**src/rtl/uart_rx_ctrl.sv**
```systemverilog
// UART receive sequencer: start/data/parity/stop bit timing, checker strobes and frame verdict.
// Optional build macro UART_RX_FRAME_ERR_EN adds the framing_err output.
module uart_rx_ctrl #(
  parameter int DATA_WIDTH     = 8,
  parameter int PRESCALE_WIDTH = 6
) (
  input  logic                      CLK,
  input  logic                      RST,
  input  logic                      RX_IN,
  input  logic                      PAR_EN,
  input  logic [PRESCALE_WIDTH-1:0] Prescale,
  input  logic                      Start_glitch,
  input  logic                      Par_err,
  input  logic                      Stp_err,
  output logic [PRESCALE_WIDTH-1:0] edge_cnt,
  output logic [3:0]                bit_cnt,
  output logic                      dat_samp_en,
  output logic                      strt_chk_en,
  output logic                      par_chk_en,
  output logic                      stp_chk_en,
  output logic                      deser_en,
  output logic                      data_valid
`ifdef UART_RX_FRAME_ERR_EN
  ,
  output logic                      framing_err
`endif
);

  // state   | meaning
  // IDLE    | line idle, counters cleared, waiting for RX_IN low
  // START   | timing the start bit, glitch verdict at end of bit
  // DATA    | timing data bits 1..DATA_WIDTH
  // PARITY  | timing the parity bit, parity verdict latched at end of bit
  // STOP    | timing the stop bit
  // DONE    | single-cycle frame verdict, may chain straight into START
  typedef enum logic [2:0] {
    S_IDLE, S_START, S_DATA, S_PARITY, S_STOP, S_DONE
  } state_t;

  localparam logic [3:0] LAST_DATA_BIT = 4'(DATA_WIDTH);

  state_t                    state_q, state_d;
  logic [PRESCALE_WIDTH-1:0] prescale_q, prescale_d;
  logic [PRESCALE_WIDTH-1:0] edge_q, edge_d;
  logic [3:0]                bit_q, bit_d;
  logic                      par_flag_q, par_flag_d;

  logic [PRESCALE_WIDTH-1:0] last_edge;
  logic [PRESCALE_WIDTH-1:0] chk_edge;
  logic                      bit_end;
  logic                      chk_now;

  assign last_edge = prescale_q - PRESCALE_WIDTH'(1);
  assign chk_edge  = (prescale_q >> 1) + PRESCALE_WIDTH'(2);
  assign bit_end   = (edge_q == last_edge);
  assign chk_now   = (edge_q == chk_edge);

  always_ff @(posedge CLK or negedge RST) begin
    if (!RST) begin
      state_q    <= S_IDLE;
      prescale_q <= '0;
      edge_q     <= '0;
      bit_q      <= '0;
      par_flag_q <= 1'b0;
    end else begin
      state_q    <= state_d;
      prescale_q <= prescale_d;
      edge_q     <= edge_d;
      bit_q      <= bit_d;
      par_flag_q <= par_flag_d;
    end
  end

  always_comb begin
    state_d     = state_q;
    prescale_d  = prescale_q;
    edge_d      = edge_q;
    bit_d       = bit_q;
    par_flag_d  = par_flag_q;
    dat_samp_en = 1'b0;
    strt_chk_en = 1'b0;
    deser_en    = 1'b0;
    par_chk_en  = 1'b0;
    stp_chk_en  = 1'b0;
    data_valid  = 1'b0;
`ifdef UART_RX_FRAME_ERR_EN
    framing_err = 1'b0;
`endif

    if (state_q inside {S_START, S_DATA, S_PARITY, S_STOP}) begin
      dat_samp_en = 1'b1;
      if (bit_end) begin
        edge_d = '0;
        bit_d  = bit_q + 4'd1;
      end else begin
        edge_d = edge_q + PRESCALE_WIDTH'(1);
      end
    end

    case (state_q)
      S_IDLE: begin
        if (!RX_IN) state_d = S_START;
      end
      S_START: begin
        strt_chk_en = chk_now;
        if (bit_end) state_d = Start_glitch ? S_IDLE : S_DATA;
      end
      S_DATA: begin
        deser_en = chk_now;
        if (bit_end && bit_q == LAST_DATA_BIT) state_d = PAR_EN ? S_PARITY : S_STOP;
      end
      S_PARITY: begin
        par_chk_en = chk_now;
        if (bit_end) begin
          par_flag_d = Par_err;
          state_d    = S_STOP;
        end
      end
      S_STOP: begin
        stp_chk_en = chk_now;
        if (bit_end) state_d = S_DONE;
      end
      S_DONE: begin
        data_valid = !(par_flag_q || Stp_err);
`ifdef UART_RX_FRAME_ERR_EN
        framing_err = par_flag_q || Stp_err;
`endif
        state_d = RX_IN ? S_IDLE : S_START;
      end
      default: state_d = S_IDLE;
    endcase

    // A new frame (from IDLE or chained from DONE) snapshots its bit period here.
    if (state_d == S_START && (state_q == S_IDLE || state_q == S_DONE)) begin
      prescale_d = Prescale;
      par_flag_d = 1'b0;
      edge_d     = '0;
      bit_d      = '0;
    end
    if (state_d == S_IDLE || state_d == S_DONE) begin
      edge_d = '0;
      bit_d  = '0;
    end
  end

  assign edge_cnt = edge_q;
  assign bit_cnt  = bit_q;

endmodule
```
**config.mk**
```make
export PLATFORM = ihp-sg13g2
export DESIGN_NAME = uart_rx_ctrl
export DESIGN_NICKNAME = d
export VERILOG_FILES = /design/src/rtl/uart_rx_ctrl.sv
export SDC_FILE = /design/constraint.sdc
export NUM_CORES = 1
export LEC_CHECK = 0
export BUFFER_PORTS_ARGS = -buffer_cell sg13g2_buf_2
export CORE_UTILIZATION = 40
export CTS_CLUSTER_DIAMETER = 80
export DETAILED_ROUTE_END_ITERATION = 16
export PLACE_DENSITY = 0.74
export SYNTH_ARGS = -nofsm -noshare
export SYNTH_HDL_FRONTEND = slang
export SYNTH_SLANG_ARGS = --single-unit
```
**constraint.sdc**
```tcl
create_clock -name CLK -period 1.3 [get_ports CLK]
set_input_delay 0.065 -clock CLK [delete_from_list [all_inputs] [get_ports CLK]]
set_output_delay 0.065 -clock CLK [all_outputs]
set_load 0.01 [all_outputs]
```
Word-level counts from Yosys, hierarchy flattened --
Cells that the tools add are included.
Storage, ports and cells: register bits after elaboration 20, bits in latches 0, bits in writable memories 0, bits in read-only memories 0, input port bits 13, output and inout bits 16, logic and storage cells 60, memories kept 0
Cells by class: add/sub/neg operators 4, $mul 0, div/mod/pow operators 0, magnitude comparators 0, equality and inequality tests 10, shifts and indexed selects 0, mux-type cells 26, bitwise logic cells 0, reductions and logical operators 15
Operator list (number):
- 6-bit two-way mux | 4
- 3-bit two-way mux | 6
- 3-bit case mux with 6 select lines | 1
- 4-bit two-way mux | 4
- 6-bit equality test | 2
- 1-bit two-way mux | 10
- 3-bit equality test, second input constant | 3
- 5-bit by 2-bit adder with 6-bit output, second input constant | 1
- 6-bit by 1-bit adder with 6-bit output, second input constant | 1
- 3-bit by 1-bit equality test with 1-bit output, second input constant | 2
- 3-bit by 2-bit equality test with 1-bit output, second input constant | 2
- 3-bit logical NOT | 2
- 3-bit nonzero test | 2
- 6-bit by 1-bit subtractor with 6-bit output, second input constant | 1
- 4-bit by 1-bit adder with 4-bit output, second input constant | 1
- 4-bit equality test, second input constant | 1
- 2-bit AND reduction | 2
- 2-bit nonzero test | 2
- 4-bit nonzero test | 1
- 1-bit logical OR | 3
- 1-bit logical AND | 2
- 2-bit two-way mux | 1
- 1-bit logical NOT | 1

Longest topological paths before layout --
Gate-level depths: netlist of run 1.
depth after elaboration 9, depth in mapped cells 7

Least setup slack after synthesis of run 1 --
No wires, ideal clock.
kind register -> register, start point register prescale_q[2], end point register par_flag_q, library setup time 118 ps, data arrival time 1156 ps, data required time 1182 ps, slack 27 ps, cell stages (with the launch flop) 8, path buffers 1, period minus slack after synthesis 1273 ps, path through dfrbpq_1 > buf_8 > or4_1 > nor4_2 > a221oi_1 > nor3_2 > nand4_1 > mux2_1
Between the ends: longest elaborated chain between the ends 9, elaborated cells on any way between the ends 14
Ends and longest elaborated chain:
- start, declared | RTL line 43 | logic [PRESCALE_WIDTH-1:0] prescale_q, prescale_d;
- start signal, assigned | RTL line 67 | prescale_q <= prescale_d;
- 6-bit by 1-bit subtractor with 6-bit output (*) | RTL line 53 | assign last_edge = prescale_q - PRESCALE_WIDTH'(1);
- 6-bit equality test (*) | RTL line 55 | assign bit_end = (edge_q == last_edge);
- 1-bit logical AND | RTL line 110 | if (bit_end && bit_q == LAST_DATA_BIT) state_d = PAR_EN ? S_PARITY : S_STOP;
- 3-bit two-way mux | RTL line 110
- 3-bit case mux with 6 select lines | RTL line 100 | case (state_q)
- 3-bit by 1-bit equality test with 1-bit output | RTL line 134 | if (state_d == S_START && (state_q == S_IDLE || state_q == S_DONE)) begin
- 1-bit logical AND | RTL line 134
- 2-bit nonzero test (no line)
- 2-bit AND reduction (no line)
- end signal, assigned | RTL line 70 | par_flag_q <= par_flag_d;
- end, declared | RTL line 46 | logic par_flag_q, par_flag_d;
Every way passes the cells marked *; elsewhere a longest branch is shown, timed or not. A chain may end at the register's enable or synchronous reset.

Worst setup path after layout of run 1 --
start point register prescale_q[3], end point output par_chk_en
Between the ends: longest elaborated chain between the ends 3
Ends and longest elaborated chain:
- 5-bit by 2-bit adder with 6-bit output | RTL line 54 | assign chk_edge = (prescale_q >> 1) + PRESCALE_WIDTH'(2);
- 6-bit equality test | RTL line 56 | assign chk_now = (edge_q == chk_edge);
- 1-bit two-way mux | RTL line 100
- end, declared | RTL line 19 | output logic par_chk_en,
No other way between the ends.

==> results of run 1 <==
-- sequential cells by signal, indices dropped and copies added (netlist names) --
| register | count |
|---|---|
| edge_cnt | 6 |
| prescale_q | 6 |
| bit_cnt | 4 |
| state_q | 3 |
| par_flag_q | 1 |
-- report_power, final --
part / total, mW / switching, mW / internal [mW]
combinational: 0.0267 / 0.0142 / 0.0125
clock: 0.274 / 0.132 / 0.141
sequential: 0.798 / 0.000570 / 0.797
total: 1.10 / 0.147 / 0.951
-- worst register-to-register path, stage by stage (launching register included) --
cell and delay, ns:
dfrbpq_2 0.21, buf_8 0.08, buf_1 0.08, buf_8 0.08
buf_8 0.07, xnor2_1 0.10, xnor2_1 0.14, or3_2 0.23
nand2_2 0.05, buf_2 0.10, o21ai_1 0.06
-- path summary, 6_finish.rpt --
| path | endpoint | cells after the start |
|---|---|---|
| min in group asynchronous | state_q[2]$_DFF_PN0_ | 1 |
| max in group asynchronous | edge_cnt[0]$_DFF_PN0_ | 2 |
| worst min-delay path | prescale_q[0]$_DFFE_PN0P_ | 2 |
| worst min register to register | state_q[1]$_DFF_PN0_ | 1 |
| worst max-delay path | par_chk_en | 8 |
| worst max register to register | bit_cnt[3]$_DFFE_PN0P_ | 10 |
-- placed cells by master, fill, tap and decap left out, types with 2 or more instances in the layout --
master,netlist,final
nor4_1,5,5
buf_8,2,5
buf_1,3,17
nand4_1,4,4
nor2_2,0,2
mux2_1,6,6
buf_2,1,33
nor4_2,2,2
inv_1,11,11
nor2b_1,2,2
nand3b_1,3,3
nand3_1,7,7
dfrbpq_1,20,16
and2_1,4,4
xor2_1,4,4
xnor2_1,12,12
buf_4,0,5
a21oi_1,4,4
o21ai_1,8,8
a22oi_1,4,4
nor3_2,1,5
nand2_1,7,7
dfrbpq_2,0,4
a221oi_1,2,2
nor3_1,8,4
nor2_1,15,13
nand2b_1,5,5
-- layout make-up --
type                       count  area [um^2]
clock buffer                   5        72.58
fill                         318         2518
inverter                      11        59.88
multi-input combinational    109         1234
sequential                    20        987.0
timing repair buffer          55        540.7
-- cell families after synthesis --
| logic type | after synthesis | share of synthesized area |
|---|---|---|
| buffers and inverters | 17 | 0.05957 |
| xor gates and xnor gates | 16 | 0.1003 |
| AOI/OAI and AO/OA | 18 | 0.07831 |
| DFF | 20 | 0.4232 |
| and+or+nand+nor | 68 | 0.2829 |
| muxes | 7 | 0.05565 |
-- repair_timing --
item / in CTS / in global routing
pin swaps: 4 / 14
setup buffers: 4 / 7
endpoints found under the setup margin: 15 / 18
resized for setup: 12 / 14
-- metal layers --
metal   GRT usage  part of all wire  vias to the layer above
Metal4          0             0.022                        0
Metal2     0.1410              0.51                      590
Metal5          0                 0                        -
Metal1          -                 -                      635
Metal3    0.08767              0.46                       18
==> impl_metrics.json, run 1 <==
{
  "setup_tns_ns": -0.3130,
  "hold_viol": 0,
  "wl_per_cell_um": 24.24,
  "setup_viol": 12,
  "p_leak_nw": 171.8,
  "antenna_cells": 0,
  "skew_ns": 0.003958,
  "dpl_cell_area_um2": 2622,
  "yosysWarnings": 1,
  "cp_slowest_cell": "dfrbpq_2",
  "critPathLaunchType": "flop",
  "core_area_um2": 5412,
  "failed_checks": "setup timing",
  "yosysUniqueCellTypes": 30,
  "total_power_mw": 1.098,
  "synth_top_area_share": 0.4232,
  "wl_um": 4848,
  "fin_ws_ns": -0.05580,
  "synth_common_cells": "dfrbpq_1 (20), nor2_1 (15), xnor2_1 (12), inv_1 (11)",
  "overflow": 0,
  "peakVddDrop_v": 0.003216,
  "area_growth_pct": 25.00,
  "grt_max_degree": 9,
  "drive_gt1_frac": 0.2950,
  "syn_nets": 159,
  "rsz0062_at_grt": "true",
  "wl_metal2_um": 2494,
  "cp-startpoint": "prescale_q[3]$_DFFE_PN0P_",
  "fin_area_um2": 2894,
  "cts_tree": "built",
  "io_pins": 29,
  "crit_fanout": 4,
  "maxCapViolations": 0,
  "crit_path_end_kind": "primary output",
  "reg2reg_from": "prescale_q[3]$_DFFE_PN0P_",
  "vias_per_cell": 6.215,
  "grt_pass1_wl_um": 7711,
  "hold_path_class": "input pin to flop",
  "drv_fanout": 0,
  "ctsHoldBuffers": 0,
  "synth_most_common_cell": "dfrbpq_1",
  "status": "complete, but fails checks",
  "taps": 0,
  "clock_path_buffers": 2,
  "dp.cells": 186,
  "drtAntennaViolNets": 0,
  "hold-worst-slack_ns": 0.07182,
  "utilization": 0.5347,
  "drc_errors": 0,
  "dp_slack_ns": -0.02267,
  "initial_core_util": 0.4278,
  "slowest_delay_ns": 0.22,
  "synth_seq_cells": 20,
  "rrSetupSlack_ns": -0.02,
  "vias": 1243,
  "track_usage": 0.05549,
  "syn_area_um2": 2315,
  "synthTopCellsByArea": "dfrbpq_1 (42%), xnor2_1 (7.5%), nor2_1 (4.7%), mux2_1 (4.7%), nor3_1 (3.1%)",
  "wl_metal3_um": 2248,
  "worstPathArrival_ns": 1.29,
  "gp_congestion": 0.5086,
  "die_h_um": 111.1,
  "cts_buffers": 5,
  "crit_family": "simple AND/OR/NAND/NOR gates",
  "drtPass1Iterations": 4,
  "synth_top_cell_by_area": "dfrbpq_1",
  "final-instance-count-excl-fill": 200,
  "rows": 19,
  "worstMarginPinSlew_ns": 0.2146,
  "cts.sinks": 20,
  "die_w_um": 111.1,
  "syn-instance-count": 146,
  "p_per_area_nw_per_um2": 379.5,
  "fin_crit_ns": 1.356,
  "grt_pass1_vias": 1235,
  "crit_chain": "buf_8, xor2_1, nand3_1, o21ai_1, nand4_1, buf_2, nor3_2, buf_2",
  "ys.flop_type": "dfrbpq_1",
  "htreeDepth": 2,
  "antenna_found_initial": 0,
  "drtIter0Drc": 54,
  "fin_crit_sh": 1.043,
  "io_buffers": 28,
  "ys_seq_area_frac": 0.4232,
  "die_area_um2": 12340,
  "clock_latency_ns": 0.18,
  "routed-wl-metal4_um": 105,
  "hold_start": "Prescale[0]",
  "path_buf_inv": 3,
  "clkTransAtPathRegs_ns": 0.04,
  "syn_area_per_cell_um2": 15.86,
  "fin_nets": 215,
  "dp_hpwl_um": 3655,
  "slew_violations": 0,
  "root_buffer": "buf_4",
  "cp_common_cell": "buf_2",
  "critical_path_class": "flop to primary output",
  "required_ns": 1.24,
  "timing.fmax_ghz": 0.7376,
  "slew_headroom": 0.9144
}
No activity file was read; power rests on OpenSTA's default activity.
==> run 2: changes to the inputs <==
Settings changed: ABC_AREA set to 1, PLACE_DENSITY 0.74 to 0.73.
==> run 2 against run 1 <==
Compared with the run above:
- the flow still finishes with violations (setup timing)
- clock power about the same
- clock skew about the same
- utilization up 2.9 points
- largest cell class unchanged
==> impl_metrics.json, run 2 <==
{
  "fin_crit_sh": 1.096,
  "crit_family": "simple AND/OR/NAND/NOR gates",
  "fillers": 346,
  "grt_max_degree": 9,
  "track_usage": 0.05557,
  "wl_um": 4976,
  "io_pins": 29,
  "syn-instance-count": 194,
  "total_power_mw": 2.766,
  "seq_area_um2": 990.7,
  "die_w_um": 114.4,
  "cts_tree": "built",
  "initial_core_util": 0.4241,
  "syn_area_per_cell_um2": 13.01,
  "reg2reg_from": "prescale_q[1]$_DFFE_PN0P_",
  "synth_top_area_share": 0.3882,
  "dpl_cell_area_um2": 3028,
  "drtPass1Iterations": 4,
  "crit_chain": "nor2_2, xnor2_1, nand2_1, nand2_1, nand2_2, nor2_2, buf_1, nand4_1, nand2_1, nor2_2, nand2_2, buf_8, nand3_1, nand2_1",
  "synth_top_cell_by_area": "dfrbpq_1",
  "fin_area_um2": 3353,
  "crit_path_end_kind": "flop",
  "r2r-end": "bit_cnt[1]$_DFFE_PN0P_",
  "clkTransAtPathRegs_ns": 0.04,
  "synth_seq_cells": 20,
  "hold_path_class": "input pin to flop",
  "root_buffer": "buf_4",
  "fin_ws_ns": -0.1252,
  "ys_seq_area_frac": 0.3882,
  "multiInputGateArea_um2": 1450,
  "failed_checks": "setup timing",
  "cts_buffers": 5,
  "yosysUniqueCellTypes": 24,
  "io_buffers": 28,
  "dp_slack_ns": -0.1138,
  "fin_crit_ns": 1.425,
  "overflow": 0,
  "final_common_cell": "buf_1",
  "drtIter0Drc": 84,
  "die_h_um": 114.4,
  "crit_fanout": 8,
  "rsz0062_at_grt": "true",
  "syn_nets": 207,
  "grt_pass1_vias": 1482,
  "slowest_delay_ns": 0.20,
  "dp_hpwl_um": 3780,
  "taps": 0,
  "hold_start": "Par_err",
  "antenna_cells": 0,
  "antenna_found_initial": 0,
  "synthTopCellsByArea": "dfrbpq_1 (39%), nand2_1 (9.5%), xnor2_1 (7.5%), nor2_1 (7.2%), nand3_1 (6.1%)",
  "synth_most_common_cell": "nand2_1",
  "syn_area_um2": 2524,
  "critical_path_class": "flop to flop",
  "cp_common_cell": "nand2_1",
  "whs_endpoint": "par_flag_q$_DFFE_PN0P_",
  "peakVddDrop_v": 0.008032,
  "final-instance-count-excl-fill": 277,
  "hold-worst-slack_ns": 0.04517,
  "htreeDepth": 2,
  "clock_latency_ns": 0.19,
  "synth_common_cells": "nand2_1 (33), inv_1 (26), nor2_1 (25), dfrbpq_1 (20), nand3_1 (17)",
  "dp.cells": 253,
  "rows": 20,
  "path_buf_inv": 2,
  "required_ns": 1.37,
  "die_area_um2": 13090,
  "vias": 1436,
  "p_leak_nw": 180.5,
  "utilization": 0.5634,
  "wl_per_cell_um": 17.96,
  "skew_ns": 0.004230,
  "drc_errors": 0,
  "area_growth_pct": 32.85,
  "worstMarginPinSlew_ns": 0.3306,
  "ff2ff_path_depth": 14,
  "slew_violations": 0,
  "final_cell_mix": "buf_1 (43), buf_2 (33), nand2_1 (27)",
  "cts.sinks": 20,
  "setup_viol": 12,
  "status": "complete, but fails checks",
  "drtAntennaViolNets": 0,
  "core_area_um2": 5951,
  "yosysWarnings": 1,
  "fin_nets": 292,
  "setup_tns_ns": -1.315,
  "drv_fanout": 0,
  "ctsHoldBuffers": 0,
  "hold_viol": 0,
  "ys.flop_type": "dfrbpq_1",
  "rrSetupSlack_ns": -0.13,
  "p_per_area_nw_per_um2": 824.9,
  "critPathLaunchType": "flop",
  "cp_slowest_cell": "dfrbpq_2",
  "grt_pass1_wl_um": 8042,
  "timing.fmax_ghz": 0.7017,
  "worstPathArrival_ns": 1.50,
  "vias_per_cell": 5.184,
  "gp_congestion": 0.4692,
  "slew_headroom": 0.8681,
  "maxCapViolations": 0,
  "hold_depth": 3,
  "drive_gt1_frac": 0.3177,
  "clock_path_buffers": 2
}
-- run 2: cell types whose count changed after synthesis, moves of 3 or more --
cell / previous run / this run
nor3_1: 8 / 5
nand2_1: 7 / 33
nand3b_1: 3 / 0
nand2_2: 1 / 12
nor2b_1: 2 / 5
o21ai_1: 8 / 3
nor2_1: 15 / 25
mux2_1: 6 / 2
a22oi_1: 4 / 1
and2_1: 4 / 1
nand2b_1: 5 / 1
nand3_1: 7 / 17
inv_1: 11 / 26
nor2_2: 0 / 9
-- run 2: cells by family (layout without fill, tap and decap cells) --
family,count (synthesis),count (layout),share of synthesized area
compound gates,11,11,0.04168
xor+xnor,17,17,0.09777
buf+inv,29,112,0.06470
flops,20,20,0.3882
mux,2,2,0.01438
simple gates,115,115,0.3932
-- run 2: final cells by class --
| cell class | instances | area share |
|---|---|---|
| clock buffer | 5 | 0.02165 |
| multi-input combinational | 145 | 0.4324 |
| sequential | 20 | 0.2955 |
| timing repair buffer | 79 | 0.2035 |
| inverter | 28 | 0.04708 |
-- run 2: how the worst max path moves through the flow --
stage,startpoint,cells past startpoint,end,slack [ns]
global placement,prescale_q[1]$_DFFE_PN0P_,15,bit_cnt[1]$_DFFE_PN0P_,-0.06
detailed placement,prescale_q[1]$_DFFE_PN0P_,15,bit_cnt[1]$_DFFE_PN0P_,-0.11
global route,prescale_q[1]$_DFFE_PN0P_,14,bit_cnt[1]$_DFFE_PN0P_,-0.26
finish,prescale_q[1]$_DFFE_PN0P_,14,bit_cnt[1]$_DFFE_PN0P_,-0.13
floorplan,prescale_q[1]$_DFFE_PN0P_,14,edge_cnt[0]$_DFF_PN0_,0.03
CTS,prescale_q[0]$_DFFE_PN0P_,14,bit_cnt[1]$_DFFE_PN0P_,-0.07
-- run 2: worst min-delay path, delay by kind of cell --
family,cells,cell delay [ns]
buffers and inverters,2,0.09
AOI/OAI and AO/OA,1,0.05
-- run 2: power breakdown --
part	internal, mW	switching, mW	total, mW
sequential	1.07	0.0902	1.16
combinational	0.634	0.697	1.33
clock	0.141	0.130	0.271
total	1.85	0.917	2.77
-- run 2: per-layer routing --
metal | vias up | wire (um) | part of all wire | GRT usage
Metal4 | 0 | 249 | 0.050 | 0.001473
Metal5 | - | 0 | 0 | 0
Metal1 | 791 | - | - | -
Metal3 | 31 | 2122 | 0.43 | 0.09091
Metal2 | 614 | 2605 | 0.52 | 0.1352
-- run 2: what timing repair did --
action / 4_1_cts / 5_1_grt
resized for setup: 13 / 17
pin swaps: 14 / 21
endpoints found under the setup margin: 14 / 16
setup buffers: 12 / 7
==> run 3: changes to the inputs <==
Settings changed: BUFFER_PORTS_ARGS -buffer_cell sg13g2_buf_2 to -buffer_cell sg13g2_buf_4.
==> run 3 against run 2 <==
Compared with the run above:
- the run still ends with setup timing unresolved
- non-clock buffer count down 7
- register-to-register slack gained 0.03 ns
- critical path depth increased by 1
- worst setup slack gained 0.028 ns
- total power is essentially flat
- hold slack improved by 0.0043 ns
- cell count decreased by 2.5%
- routed wire length grew 1.2%
- combinational power about the same
- sequential cell count did not move
- sequential power about the same
- utilization is 2.1 points higher
- largest power group unchanged
- highest routed layer unchanged
==> impl_metrics.json, run 3 (same netlist as run 2, synthesis figures left out) <==
{
  "vias": 1436,
  "dp_hpwl_um": 3928,
  "worstMarginPinSlew_ns": 0.2864,
  "hold_path_class": "input pin to flop",
  "status": "complete, but fails checks",
  "maxCapViolations": 0,
  "switchingPower_mw": 0.9382,
  "swShare": 0.3393,
  "root_buffer": "buf_4",
  "fin_nets": 285,
  "die_w_um": 114.4,
  "path_buf_inv": 2,
  "p_seq_frac": 0.421,
  "clkTransAtPathRegs_ns": 0.04,
  "antenna_found_initial": 0,
  "fillers": 347,
  "rrSetupSlack_ns": -0.1,
  "die_area_um2": 13090,
  "taps": 0,
  "final_cell_mix": "buf_1 (37), buf_4 (30), nand2_1 (25)",
  "drive_gt1_frac": 0.3481,
  "overflow": 0,
  "peakVddDrop_v": 0.008837,
  "drtPass1Iterations": 4,
  "grt_pass1_vias": 1458,
  "wl_metal2_um": 2682,
  "routed-wl-metal4_um": 228,
  "total_power_mw": 2.765,
  "die_h_um": 114.4,
  "cts.sinks": 20,
  "fin_crit_ns": 1.397,
  "hold_start": "Par_err",
  "final_common_cell": "buf_1",
  "hold_depth": 3,
  "rsz0062_at_grt": "true",
  "r2r-end": "bit_cnt[1]$_DFFE_PN0P_",
  "clock_latency_ns": 0.19,
  "io_pins": 29,
  "seq_area_um2": 988.8,
  "cts_buffers": 5,
  "skew_ns": 0.004690,
  "slowest_delay_ns": 0.20,
  "dpl_cell_area_um2": 3173,
  "area_growth_pct": 37.81,
  "required_ns": 1.38,
  "multiInputGateArea_um2": 1477,
  "ff2ff_path_depth": 15,
  "core_area_um2": 5951,
  "slew_violations": 0,
  "comb_power_share": 0.482,
  "ctsHoldBuffers": 0,
  "crit_family": "simple AND/OR/NAND/NOR gates",
  "initial_core_util": 0.4241,
  "worstPathArrival_ns": 1.47,
  "fin_crit_sh": 1.075,
  "fin_ws_ns": -0.09708,
  "p_int_mw": 1.827,
  "cp_slowest_cell": "dfrbpq_2",
  "clockPowerShare": 0.098,
  "antenna_cells": 0,
  "critical_path_class": "flop to flop",
  "drtAntennaViolNets": 0,
  "htreeDepth": 2,
  "drtIter0Drc": 78,
  "timing.fmax_ghz": 0.7158,
  "dp_slack_ns": -0.1234,
  "hold_viol": 0,
  "wl_per_cell_um": 18.64,
  "wl_metal3_um": 2123,
  "io_buffers": 28,
  "crit_path_end_kind": "flop",
  "vias_per_cell": 5.319,
  "fin_area_um2": 3478,
  "gp_congestion": 0.4730,
  "reg2reg_from": "prescale_q[1]$_DFFE_PN0P_",
  "whs_endpoint": "par_flag_q$_DFFE_PN0P_",
  "wl_um": 5034,
  "cts_tree": "built",
  "setup_viol": 14,
  "grt_pass1_wl_um": 8388,
  "critPathLaunchType": "flop",
  "failed_checks": "setup timing",
  "hold-worst-slack_ns": 0.04945,
  "track_usage": 0.05846,
  "drc_errors": 0,
  "slew_headroom": 0.8858,
  "crit_fanout": 8,
  "crit_chain": "nor2_2, nand2_2, nor2_2, nor2_2, nor2_2, inv_2, nand2_2, nand2_2, nand2_2, nand3_1, nor2_2, nand2_2, buf_8, nand3_1, nand2_1",
  "clock_path_buffers": 2,
  "p_leak_nw": 173.4,
  "grt_max_degree": 9,
  "drv_fanout": 0,
  "p_per_area_nw_per_um2": 795.1,
  "rows": 20
}
-- run 3: cell count changes in the layout (fill, tap and decap cells not counted), moves of 2 or more --
cell	change
buf_2	-27
buf_4	+25
buf_1	-6
nor2_1	-4
nor2_2	+4
nand2_1	-2
nand2_2	+2
-- run 3: layout make-up --
class                      instances  area share
multi-input combinational        145      0.4246
sequential                        20      0.2843
timing repair buffer              72      0.2243
inverter                          28     0.04591
clock buffer                       5     0.02087
-- run 3: metal layers --
layer	vias up	part of all wire	global-route usage
Metal2	621	0.53	0.1481
Metal1	778	-	-
Metal5	-	0	0
Metal4	0	0.045	0.002578
Metal3	37	0.42	0.09034
-- run 3: repair_timing --
item	4_1_cts	5_1_grt
setup buffers	16	1
resized for setup	22	14
endpoints found under the setup margin	14	17
pin swaps	16	16
-- run 3: worst max path at each step --
stage	startpoint	to	slack [ns]	cells past startpoint
6_report	prescale_q[1]$_DFFE_PN0P_	bit_cnt[1]$_DFFE_PN0P_	-0.1	15
5_1_grt	prescale_q[1]$_DFFE_PN0P_	bit_cnt[3]$_DFFE_PN0P_	-0.21	15
4_1_cts	prescale_q[0]$_DFFE_PN0P_	bit_cnt[1]$_DFFE_PN0P_	-0.07	14
3_5_place_dp	prescale_q[1]$_DFFE_PN0P_	bit_cnt[1]$_DFFE_PN0P_	-0.12	15
3_3_place_gp	prescale_q[1]$_DFFE_PN0P_	bit_cnt[0]$_DFFE_PN0P_	-0.05	15
2_1_floorplan	prescale_q[1]$_DFFE_PN0P_	edge_cnt[0]$_DFF_PN0_	0.03	14
-- run 3: tightest hold or removal path, stage by stage --
cell and delay [ns]:
buf_4 0.06, inv_1 0.03, a21oi_1 0.06
-- run 3: stage by stage --
step | utilization | TNS, ns | cells
2_1_floorplan | - | 0 | 194
3_3_place_gp | 0.5332 | -0.2400 | 252
3_5_place_dp | 0.5332 | -0.8106 | 252
4_1_cts | 0.5784 | -0.7094 | 273
5_1_grt | 0.5845 | -2.673 | 270
6_report | 0.5845 | -0.9593 | 270
-- run 3: power by group through the flow --
stage               registers (mW)  clock network [mW]  logic, mW
global route                  1.18               0.307       1.47
global placement              1.15                   0       1.12
finish                        1.16               0.270       1.33
CTS                           1.16               0.279       1.30
detailed placement            1.16                   0       1.15
floorplan                     1.19                   0      0.709
